===== src/rtl/qs_srt_pkg.sv =====
// qs_srt_pkg: shared types for the SRT micro-engine sequencer (state encoding, decoded ucode).
package qs_srt_pkg;
  localparam int PC_W_DEF = 8;
  typedef enum logic [2:0] {
    S_IDLE  = 3'd0,
    S_FETCH = 3'd1,
    S_EXEC  = 3'd2,
    S_AWAIT = 3'd3,
    S_EMIT  = 3'd4,
    S_ERROR = 3'd5
  } seq_state_t;
  typedef struct packed {
    logic                invalid_inst;
    logic                is_jump;
    logic                is_call;
    logic                is_ret;
    logic                is_await;
    logic                is_emit;
    logic [3:0]          cc;
    logic [PC_W_DEF-1:0] target;
  } ucode_t;
endpackage


===== src/rtl/qs_srt_seq_ctrl_if.sv =====
// qs_srt_seq_ctrl_if: host/imem/issue/event/emit signals of the sequencer.
// master = sequencer side, slave = host + instruction RAM + execute stage side.
interface qs_srt_seq_ctrl_if
  import qs_srt_pkg::*;
#(
  parameter int PC_W = PC_W_DEF
) ();
  logic            start_vld;
  logic [PC_W-1:0] start_pc;
  logic            start_rdy;
  logic            kill;
  logic            imem_en;
  logic [PC_W-1:0] imem_addr;
  ucode_t          ucode;
  logic            cc_pass;
  logic [PC_W-1:0] blink;
  logic            issue_vld;
  logic            issue_rdy;
  logic [PC_W-1:0] link_pc;
  logic            evt_vld;
  logic            emit_vld;
  logic            emit_rdy;
  logic            busy;
  logic            err;
  modport master (
    input  start_vld, start_pc, kill, ucode, cc_pass, blink, issue_rdy, evt_vld, emit_rdy,
    output start_rdy, imem_en, imem_addr, issue_vld, link_pc, emit_vld, busy, err
  );
  modport slave (
    output start_vld, start_pc, kill, ucode, cc_pass, blink, issue_rdy, evt_vld, emit_rdy,
    input  start_rdy, imem_en, imem_addr, issue_vld, link_pc, emit_vld, busy, err
  );
endinterface


===== src/rtl/qs_srt_seq_perf_cnt.sv =====
// qs_srt_seq_perf_cnt: saturating up-counter with synchronous clear.
// Ports: clk, arst_n (async active-low), i_clr, i_inc, o_cnt[W].
module qs_srt_seq_perf_cnt #(
  parameter int W = 32
) (
  input  logic         clk,
  input  logic         arst_n,
  input  logic         i_clr,
  input  logic         i_inc,
  output logic [W-1:0] o_cnt
);
  logic [W-1:0] r_cnt;
  always_ff @(posedge clk or negedge arst_n)
    if (!arst_n) r_cnt <= '0;
    else if (i_clr) r_cnt <= '0;
    else if (i_inc && r_cnt != '1) r_cnt <= r_cnt + 1'b1;
  assign o_cnt = r_cnt;
endmodule


===== src/rtl/qs_srt_seq_ctrl.sv =====
// qs_srt_seq_ctrl: SRT micro-engine instruction sequencer (PC, imem read, issue gating, jump/call/ret, AWAIT/EMIT).
// Ports: clk, arst_n (async active-low), bus (qs_srt_seq_ctrl_if.master: start/kill, imem read,
//   ucode/cc_pass/blink, issue handshake + link_pc, evt_vld, emit handshake, busy, err).
// Optional QS_SRT_SEQ_PERF_EN adds perf_retired/perf_stall saturating counters (CNT_W bits).
module qs_srt_seq_ctrl
  import qs_srt_pkg::*;
#(
  parameter int PC_W = PC_W_DEF
`ifdef QS_SRT_SEQ_PERF_EN
  , parameter int CNT_W = 32
`endif
) (
  input  logic clk,
  input  logic arst_n,
  qs_srt_seq_ctrl_if.master bus
`ifdef QS_SRT_SEQ_PERF_EN
  , output logic [CNT_W-1:0] perf_retired
  , output logic [CNT_W-1:0] perf_stall
`endif
);
  localparam logic [2:0] ST_IDLE  = S_IDLE;
  localparam logic [2:0] ST_FETCH = S_FETCH;
  localparam logic [2:0] ST_EXEC  = S_EXEC;
  localparam logic [2:0] ST_AWAIT = S_AWAIT;
  localparam logic [2:0] ST_EMIT  = S_EMIT;
  localparam logic [2:0] ST_ERROR = S_ERROR;
  logic [2:0]      r_state, w_nstate;
  logic [PC_W-1:0] r_pc, w_npc, w_pc_inc;
  logic            r_err, w_nerr;
  logic            w_taken;
  logic            w_unused;
  assign w_pc_inc = r_pc + 1'b1;
  assign w_taken  = bus.ucode.is_call | (bus.ucode.is_jump & bus.cc_pass);
  assign w_unused = ^bus.ucode.cc;
  always_comb begin
    w_nstate = r_state;
    w_npc    = r_pc;
    w_nerr   = r_err;
    case (r_state)
      ST_IDLE:
        if (bus.start_vld) begin
          w_nstate = ST_FETCH;
          w_npc    = bus.start_pc;
          w_nerr   = 1'b0;
        end
      ST_FETCH: w_nstate = ST_EXEC;
      ST_EXEC:
        if (bus.ucode.invalid_inst) begin
          w_nstate = ST_ERROR;
          w_nerr   = 1'b1;
        end else if (bus.issue_rdy) begin
          w_nstate = bus.ucode.is_await ? ST_AWAIT : bus.ucode.is_emit ? ST_EMIT : ST_FETCH;
          w_npc    = w_taken ? PC_W'(bus.ucode.target) : bus.ucode.is_ret ? bus.blink : w_pc_inc;
        end
      ST_AWAIT: w_nstate = bus.evt_vld ? ST_FETCH : ST_AWAIT;
      ST_EMIT:  w_nstate = bus.emit_rdy ? ST_FETCH : ST_EMIT;
      ST_ERROR: w_nstate = ST_ERROR;
      default:  w_nstate = ST_IDLE;
    endcase
    if (bus.kill) begin
      w_nstate = ST_IDLE;
      w_npc    = r_pc;
      w_nerr   = r_err;
    end
  end
  always_ff @(posedge clk or negedge arst_n)
    if (!arst_n) begin
      r_state <= ST_IDLE;
      r_pc    <= '0;
      r_err   <= 1'b0;
    end else begin
      r_state <= w_nstate;
      r_pc    <= w_npc;
      r_err   <= w_nerr;
    end
  // kill masks every request strobe combinationally so nothing leaves in the abort cycle
  assign bus.start_rdy = r_state == ST_IDLE;
  assign bus.imem_en   = r_state == ST_FETCH && !bus.kill;
  assign bus.imem_addr = bus.imem_en ? r_pc : '0;
  assign bus.issue_vld = r_state == ST_EXEC && !bus.ucode.invalid_inst && !bus.kill;
  assign bus.link_pc   = bus.issue_vld ? w_pc_inc : '0;
  assign bus.emit_vld  = r_state == ST_EMIT && !bus.kill;
  assign bus.busy      = r_state != ST_IDLE;
  assign bus.err       = r_err;
`ifdef QS_SRT_SEQ_PERF_EN
  logic w_start_acc, w_stall;
  assign w_start_acc = r_state == ST_IDLE && bus.start_vld && !bus.kill;
  assign w_stall     = (r_state == ST_EXEC && !bus.issue_rdy) || r_state == ST_AWAIT ||
                       (r_state == ST_EMIT && !bus.emit_rdy);
  qs_srt_seq_perf_cnt #(.W(CNT_W)) u_retired (
    .clk(clk), .arst_n(arst_n), .i_clr(w_start_acc),
    .i_inc(bus.issue_vld && bus.issue_rdy), .o_cnt(perf_retired)
  );
  qs_srt_seq_perf_cnt #(.W(CNT_W)) u_stall (
    .clk(clk), .arst_n(arst_n), .i_clr(w_start_acc),
    .i_inc(w_stall), .o_cnt(perf_stall)
  );
`endif
endmodule


===== src/flat_wrapper.sv =====
// flat-port wrapper written by rule: the top's interface ports become plain ports
module qs_srt_seq_ctrl_flat import qs_srt_pkg::*;
#(
  parameter int PC_W = PC_W_DEF

)
  (clk, arst_n, bus_start_vld, bus_start_pc, bus_kill, bus_ucode, bus_cc_pass, bus_blink, bus_issue_rdy, bus_evt_vld, bus_emit_rdy, bus_start_rdy, bus_imem_en, bus_imem_addr, bus_issue_vld, bus_link_pc, bus_emit_vld, bus_busy, bus_err);
  qs_srt_seq_ctrl_if #(.PC_W(PC_W)) bus_i ();
  input  logic clk;
  input  logic arst_n;
  input wire logic [$bits(bus_i.start_vld)-1:0] bus_start_vld;
  input wire logic [$bits(bus_i.start_pc)-1:0] bus_start_pc;
  input wire logic [$bits(bus_i.kill)-1:0] bus_kill;
  input wire logic [$bits(bus_i.ucode)-1:0] bus_ucode;
  input wire logic [$bits(bus_i.cc_pass)-1:0] bus_cc_pass;
  input wire logic [$bits(bus_i.blink)-1:0] bus_blink;
  input wire logic [$bits(bus_i.issue_rdy)-1:0] bus_issue_rdy;
  input wire logic [$bits(bus_i.evt_vld)-1:0] bus_evt_vld;
  input wire logic [$bits(bus_i.emit_rdy)-1:0] bus_emit_rdy;
  output wire logic [$bits(bus_i.start_rdy)-1:0] bus_start_rdy;
  output wire logic [$bits(bus_i.imem_en)-1:0] bus_imem_en;
  output wire logic [$bits(bus_i.imem_addr)-1:0] bus_imem_addr;
  output wire logic [$bits(bus_i.issue_vld)-1:0] bus_issue_vld;
  output wire logic [$bits(bus_i.link_pc)-1:0] bus_link_pc;
  output wire logic [$bits(bus_i.emit_vld)-1:0] bus_emit_vld;
  output wire logic [$bits(bus_i.busy)-1:0] bus_busy;
  output wire logic [$bits(bus_i.err)-1:0] bus_err;
  assign bus_i.start_vld = bus_start_vld;
  assign bus_i.start_pc = bus_start_pc;
  assign bus_i.kill = bus_kill;
  assign bus_i.ucode = bus_ucode;
  assign bus_i.cc_pass = bus_cc_pass;
  assign bus_i.blink = bus_blink;
  assign bus_i.issue_rdy = bus_issue_rdy;
  assign bus_i.evt_vld = bus_evt_vld;
  assign bus_i.emit_rdy = bus_emit_rdy;
  assign bus_start_rdy = bus_i.start_rdy;
  assign bus_imem_en = bus_i.imem_en;
  assign bus_imem_addr = bus_i.imem_addr;
  assign bus_issue_vld = bus_i.issue_vld;
  assign bus_link_pc = bus_i.link_pc;
  assign bus_emit_vld = bus_i.emit_vld;
  assign bus_busy = bus_i.busy;
  assign bus_err = bus_i.err;
  qs_srt_seq_ctrl #(.PC_W(PC_W)) u_core (.clk(clk), .arst_n(arst_n), .bus(bus_i));
endmodule

===== config.mk =====
export PLATFORM = asap7
export DESIGN_NAME = qs_srt_seq_ctrl_flat
export DESIGN_NICKNAME = d
export VERILOG_FILES = /design/src/rtl/qs_srt_pkg.sv /design/src/rtl/qs_srt_seq_ctrl_if.sv /design/src/rtl/qs_srt_seq_perf_cnt.sv /design/src/rtl/qs_srt_seq_ctrl.sv /design/src/flat_wrapper.sv
export SDC_FILE = /design/constraint.sdc
export NUM_CORES = 1
export LEC_CHECK = 0
export BUFFER_PORTS_ARGS = -buffer_cell BUFx4_ASAP7_75t_R
export CORE_MARGIN = 3
export CORE_UTILIZATION = 53
export CORNER = BC
export CTS_CLUSTER_SIZE = 28
export DETAILED_ROUTE_END_ITERATION = 10
export PLACE_DENSITY = 0.94
export SLEW_MARGIN = 20
export SYNTH_ARGS = -nofsm -noshare
export SYNTH_HDL_FRONTEND = slang
export SYNTH_HIERARCHICAL = 1
export SYNTH_MINIMUM_KEEP_SIZE = 0
export SYNTH_SLANG_ARGS = --single-unit

===== constraint.sdc =====
# times in ps, capacitances in fF
create_clock -name clk -period 290 [get_ports clk]
set_input_delay 14.5 -clock clk [delete_from_list [all_inputs] [get_ports clk]]
set_output_delay 14.5 -clock clk [all_outputs]
set_load 0.5 [all_outputs]

==> out/results.txt, run 1 <==
Status -> completed
Category of the most critical setup path -> reg2out
Async S/R FF share, synth -> 100.0%
CTS tree -> built
Data arrival time of the critical path -> 230 ps
Type of element capturing the critical path -> primary output
Horiz. Die Dim -> 12.06 um
Buffer depth of the longest clock path -> 2
Worst ir drop on vdd -> 4.652 mV
Top cell types by occurrence after synthesis -> INVx1, DFFASRHQNx1, NOR2x1
Initial core utilization -> 57.19%
Final setup violation count -> 0
Fin. max-slew vios -> 0
Detail-routed via count per cell -> 6.707
Clock-pin slew reported for the worst setup and hold paths after clock tree synthesis -> 15 ps
Sequential area share after synthesis -> 23.41%
H-tree depth -> 1
Count of hold-fix buffers inserted at cts -> 2
DRT antenna net count -> 0
IO Port Bufs -> 59
Worst slack on hold paths -> 10.15 ps
Remaining global-route overflow -> 0
Number of cells in the design after placement -> 260
Syn. warnings -> 33
Setup repair after global routing missed its margin -> false
Req. time, crit path -> 276 ps
Post-Syn Area per Cell -> 0.1238 um2
Time the worst path needs with I/O delays and setup -> 244.8 ps
Placer Congestion -> 0.5386
Normalized max-slew margin -> 78.15%
Number of gates resized after cts -> 0
Placeable Area -> 33.99 um2
M2 WL -> 160 um
Final sum of negative setup slack -> 0 ps
Achievable Freq -> 4085 MHz
#FFs+latches synth -> 12
Proportion of layout cells with a drive suffix above 1 -> 46.43%
Final standard cell count with taps included and fillers excluded -> 266
Reported leakage power -> 14.93 nW
Sequential cell fraction of total power -> 31.9%
Half-perimeter wire length after placement -> 532.8 um
Initial DRC count -> 58
N_diodes -> 0
Total routing usage reported by global routing -> 4.814%
First-pass GRT wire length -> 907 um
Die Span Y -> 12.06 um
Post-placement worst setup slack -> 80.15 ps
Switching power of the nets -> 190.1 uW
Detailed-route via count -> 1784
Total clock buffers created by CTS -> 3
Power density over cell area -> 17100 nW/um2
WL/cell -> 2.226 um
Vias in the first global route -> 1780
Comb power frac -> 57.5%
Number of hold violations in the final report -> 0
Cell taking the most area after synthesis -> DFFASRHQNx1
Clock Latency Late Sink -> 29 ps
Number of fillers in the final layout -> 168
Number of nets at the end of the flow -> 267
Pre-Repair DR Iteration Count -> 4
Buffer type at the clock tree root -> BUFx2
Crit start category -> flip-flop
Die area -> 145.3 um2
Share of power burned in the clock network -> 10.6%
Number of sinks handled by clock tree synthesis -> 12
Area Overhead vs Synth -> 38.34%
Drt total wl -> 592 um
Setup Buffers After CTS -> 0
Internal power of the cells -> 269.6 uW
Cell with the most instances after synthesis -> INVx1
M4 routed wirelength -> 108 um
Post-route DRC violation count -> 0
Leading cell types by total area after synthesis -> DFFASRHQNx1, OA211x2, OAI21x1
Pin count of the biggest net entering global routing -> 13
Worst Max-Slew Pin Slew -> 69.93 ps
Most frequently used flop master after synthesis -> DFFASRHQNx1
Seq. cell area -> 4.549 um2
Net switching share of the total power -> 41.35%
Synth top area share -> 23.41%
Worst hold path type -> in2reg
Design area -> 26.89 um2
Unique masters post-synth -> 38
Post-Synthesis Cells -> 157
Setup clock skew after layout -> 1.599 ps
Count of maximum capacitance violations -> 0
Multi-input combinational cell area -> 13.08 um2
Dpl cell area -> 26.35 um2
Post-Synthesis Cell Area -> 19.44 um2
Site Rows -> 21
M3 routed WL -> 252 um
Number of placed I/O pins -> 64
Largest driver fanout on the critical path -> 12
Final critical-path setup slack -> 45.18 ps
Post-route clock period utilization -> 84.42%
metal layers:
layer	vias up	global-route usage [%]	share of wire [%]
M1	692	-	-
M2	911	7.835	27
M3	146	8.623	43
M4	35	3.616	18
M5	0	3.951	12
M6	0	0	0
M7	-	0	0
stage by stage:
stage          util, %  total power [mW]
2_1_floorplan        -            0.3578
3_3_place_gp     77.52            0.4054
3_5_place_dp     77.52            0.4110
4_1_cts          79.11            0.4598
5_1_grt          79.11            0.4765
6_report         79.11            0.4598
kinds of logic (layout without fill, tap and decap cells):
group	count (synthesis)	in the layout	share of synthesized area [%]
xor+xnor	4	4	3.376
compound gates	56	56	37.06
other cells	1	12	0.2251
flops	12	12	23.41
simple gates	55	55	26.86
buf+inv	29	85	9.077
power by group through the flow:
stage,logic (mW),registers (mW),clock network [mW]
6_report,0.264,0.147,0.0487
4_1_cts,0.264,0.146,0.0491
3_5_place_dp,0.263,0.148,0
3_3_place_gp,0.259,0.146,0
2_1_floorplan,0.239,0.119,0
5_1_grt,0.276,0.149,0.0518
layout make-up:
type	count	share of cell area, %
inverters	19	3.200
repair buffers	62	23.26
tie cells	12	1.952
flip-flops and latches	12	16.92
clock buffers	4	1.464
multi-input cells	115	48.64
well taps	42	4.555
state kept, by name, indices dropped and copies added, names as in the netlist:
name,count
u_core/r_pc,8
u_core/r_state,3
u_core/bus.err,1
worst max-delay path, cell delays in order, from the launching register on:
cell and delay, ps:
DFFASRHQNx1 40, BUFx3 22, INVx1 35, NAND2x2 16, OR3x2 33, INVx3 13, AND3x1 20, BUFx4 18
layout by cell type (no fill, tap or decap), drive strengths merged, types with 8 or more instances in the layout:
master     netlist  final
INV             19     19
DFFASRHQN       12     12
OAI21            9      9
NOR2            11     11
BUF             10     66
NAND2            8      8
TIEHI            1     12
OA211            9      9
final timing paths:
check                                   from           endpoint  slack [ps]  depth (start not counted)
max                        u_core/r_state[1]     bus_link_pc[4]          45                          7
min reg2reg                   u_core/r_pc[2]     u_core/r_pc[2]          52                          1
max reg2reg                u_core/r_state[1]  u_core/r_state[1]          80                          7
min in group asynchronous             arst_n  u_core/r_state[2]          12                          3
min                                 bus_kill  u_core/r_state[0]          10                          3
max in group asynchronous             arst_n     u_core/r_pc[3]         267                          3
Power figures use the tool's default switching activity.
==> inputs of run 2 (changes only) <==
- ABC_AREA: not set -> 1
- CORE_UTILIZATION: 53 -> 50
- PLACE_DENSITY: 0.94 -> 0.88
- clock period: 290 -> 250 ps (I/O delays scaled with it)
==> run 2 against run 1 <==
  * Via count rose by 1.3%
  * Sequential share of layout area decreased by 0.94 points
  * First-iteration DRC count decreased by 83%
  * Routed wire length shrank 6.4%
  * Register-to-register slack got worse by 27 ps
  * Sequential cell count unchanged
  * Non-clock buffer count up 2
  * Global-route usage down 0.46 points
  * Cell area grew 5.9%
  * Clock-buffer cell count shrank 1
==> out/results.txt, run 2 <==
Status -> completed
Fin. max-slew vios -> 0
M4 routed wirelength -> 89 um
Normalized max-slew margin -> 63.34%
Async S/R FF share, synth -> 100.0%
Die area -> 155.1 um2
Reported leakage power -> 16.37 nW
Pin count of the biggest net entering global routing -> 15
Share of synthesized cell area in full adder, half adder and majority cells -> 0%
XOR/XNOR share of the synthesized area -> 3.081%
Remaining global-route overflow -> 0
Total routing usage reported by global routing -> 4.353%
Flip-flop count of the largest register, all copies and words added -> 8
Highest metal layer with signal wires -> M5
N_diodes -> 0
Final standard cell count with taps included and fillers excluded -> 298
Placer Congestion -> 0.4897
Post-route DRC violation count -> 0
Buffer type at the clock tree root -> BUFx2
Most frequently used flop master after synthesis -> DFFASRHQNx1
Initial core utilization -> 52.17%
Power density over cell area -> 11850 nW/um2
Worst ir drop on vdd -> 4.136 mV
Time the worst path needs with I/O delays and setup -> 227.0 ps
Post-Syn Area per Cell -> 0.1144 um2
Data arrival time of the critical path -> 215 ps
Most common cell after layout, fill and taps aside -> BUFx4
Count of maximum capacitance violations -> 0
Reg2reg setup slack -> 53 ps
Total clock buffers created by CTS -> 3
Number of sinks handled by clock tree synthesis -> 12
Worst slack on hold paths -> 0.5675 ps
Reg with most FFs -> u_core/r_pc
DRT antenna net count -> 0
Worst hold path type -> in2reg
M2 WL -> 152 um
Clock Latency Late Sink -> 30 ps
Horiz. Die Dim -> 12.45 um
Syn. warnings -> 33
IO Port Bufs -> 59
Category of the most critical setup path -> reg2out
Largest driver fanout on the critical path -> 12
Initial DRC count -> 10
Type of element capturing the critical path -> primary output
Leading cell types by total area after synthesis -> DFFASRHQNx1, OAI21x1, AO21x1
Buffer depth of the longest clock path -> 2
Proportion of layout cells with a drive suffix above 1 -> 38.49%
Pre-Repair DR Iteration Count -> 2
Number of nets at the end of the flow -> 296
Number of gates resized after cts -> 0
#FFs+latches synth -> 12
Post-Synthesis Cells -> 182
Final sum of negative setup slack -> 0 ps
Site Rows -> 23
Largest family of logic cells by synthesized area -> compound AO/OA/AOI/OAI gates
Die Span Y -> 12.45 um
Number of cells in the design after placement -> 293
WL/cell -> 1.859 um
Synth top area share -> 21.85%
Setup Buffers After CTS -> 0
Cell with the most instances after synthesis -> INVx1
Top cell types by occurrence after synthesis -> INVx1, OAI21x1, AO21x1
Sequential area share after synthesis -> 21.85%
Number of hold violations in the final report -> 0
CTS tree -> built
Req. time, crit path -> 238 ps
Post-layout total power -> 337.5 uW
Clock-pin slew reported for the worst setup and hold paths after clock tree synthesis -> 17 ps
Area Overhead vs Synth -> 36.77%
Area fraction in compound gates after synthesis -> 32.42%
Worst Max-Slew Pin Slew -> 117.3 ps
Achievable Freq -> 4405 MHz
Setup repair after global routing missed its margin -> false
Crit start category -> flip-flop
Commonest cells after routing, fill and taps aside -> BUFx4, INVx1, OAI21x1, AO21x1, NAND2x1
Half-perimeter wire length after placement -> 497.6 um
Post-route clock period utilization -> 90.81%
Detailed-route via count -> 1808
Placeable Area -> 39.91 um2
Cell taking the most area after synthesis -> DFFASRHQNx1
Post-Synthesis Cell Area -> 20.82 um2
H-tree depth -> 1
Count of hold-fix buffers inserted at cts -> 2
Unique masters post-synth -> 30
M3 routed WL -> 241 um
Detail-routed via count per cell -> 6.067
Drt total wl -> 554 um
Final setup violation count -> 0
Vias in the first global route -> 1846
First-pass GRT wire length -> 858 um
Number of placed I/O pins -> 64
Setup clock skew after layout -> 1.103 ps
Simple-gate area share of the yosys netlist -> 31.16%
[run 2: cells by family after synthesis]
kind of cell,Yosys count
AOI/OAI and AO/OA,63
xor gates and xnor gates,4
buffers and inverters,40
DFF,12
other,1
and+or+nand+nor,62
[run 2: final timing paths]
kind	from	endpoint	cells after the start
max	u_core/r_state[1]	bus_link_pc[5]	7
min	bus_ucode[17]	u_core/bus.err	3
max reg2reg	u_core/r_state[2]	u_core/r_pc[4]	5
min reg2reg	u_core/bus.err	u_core/bus.err	3
max in group asynchronous	arst_n	u_core/r_pc[6]	3
min in group asynchronous	arst_n	u_core/bus.err	3
[run 2: power by group]
group          switching, mW  internal [mW]
registers             0.0197         0.0809
logic                  0.104         0.0928
clock network         0.0237         0.0163
[run 2: metal layers]
layer  GRT usage (%)  vias to the layer above
M1                 -                      722
M2             7.100                      941
M3             8.109                      112
M4             3.714                       33
M5             2.689                        0
M6                 0                        0
M7                 0                        -
[run 2: critical path, stage by stage (launching register included)]
cell and delay (ps):
DFFASRHQNx1 51, INVx4 14, AND3x4 25, NAND2x1 13, NOR2x1 20, INVx2 24
NOR3x1 13, BUFx4 20
[run 2: per-stage QoR]
step,worst slack (ps),utilization [%],area (um2)
floorplan,65.50,-,21.30
global placement,58.93,70.44,28.11
detailed placement,56.70,70.44,28.11
CTS,24.26,71.36,28.47
global route,15.30,71.36,28.47
finish,22.98,71.36,28.47
[run 2: area by class of cell]
class,instances,area (um2)
repair buffers,64,6.430
tie cells,12,0.5249
inverters,32,1.531
multi-input cells,129,13.88
flip-flops and latches,12,4.549
clock buffers,3,0.2187
well taps,46,1.341
fillers,213,11.43
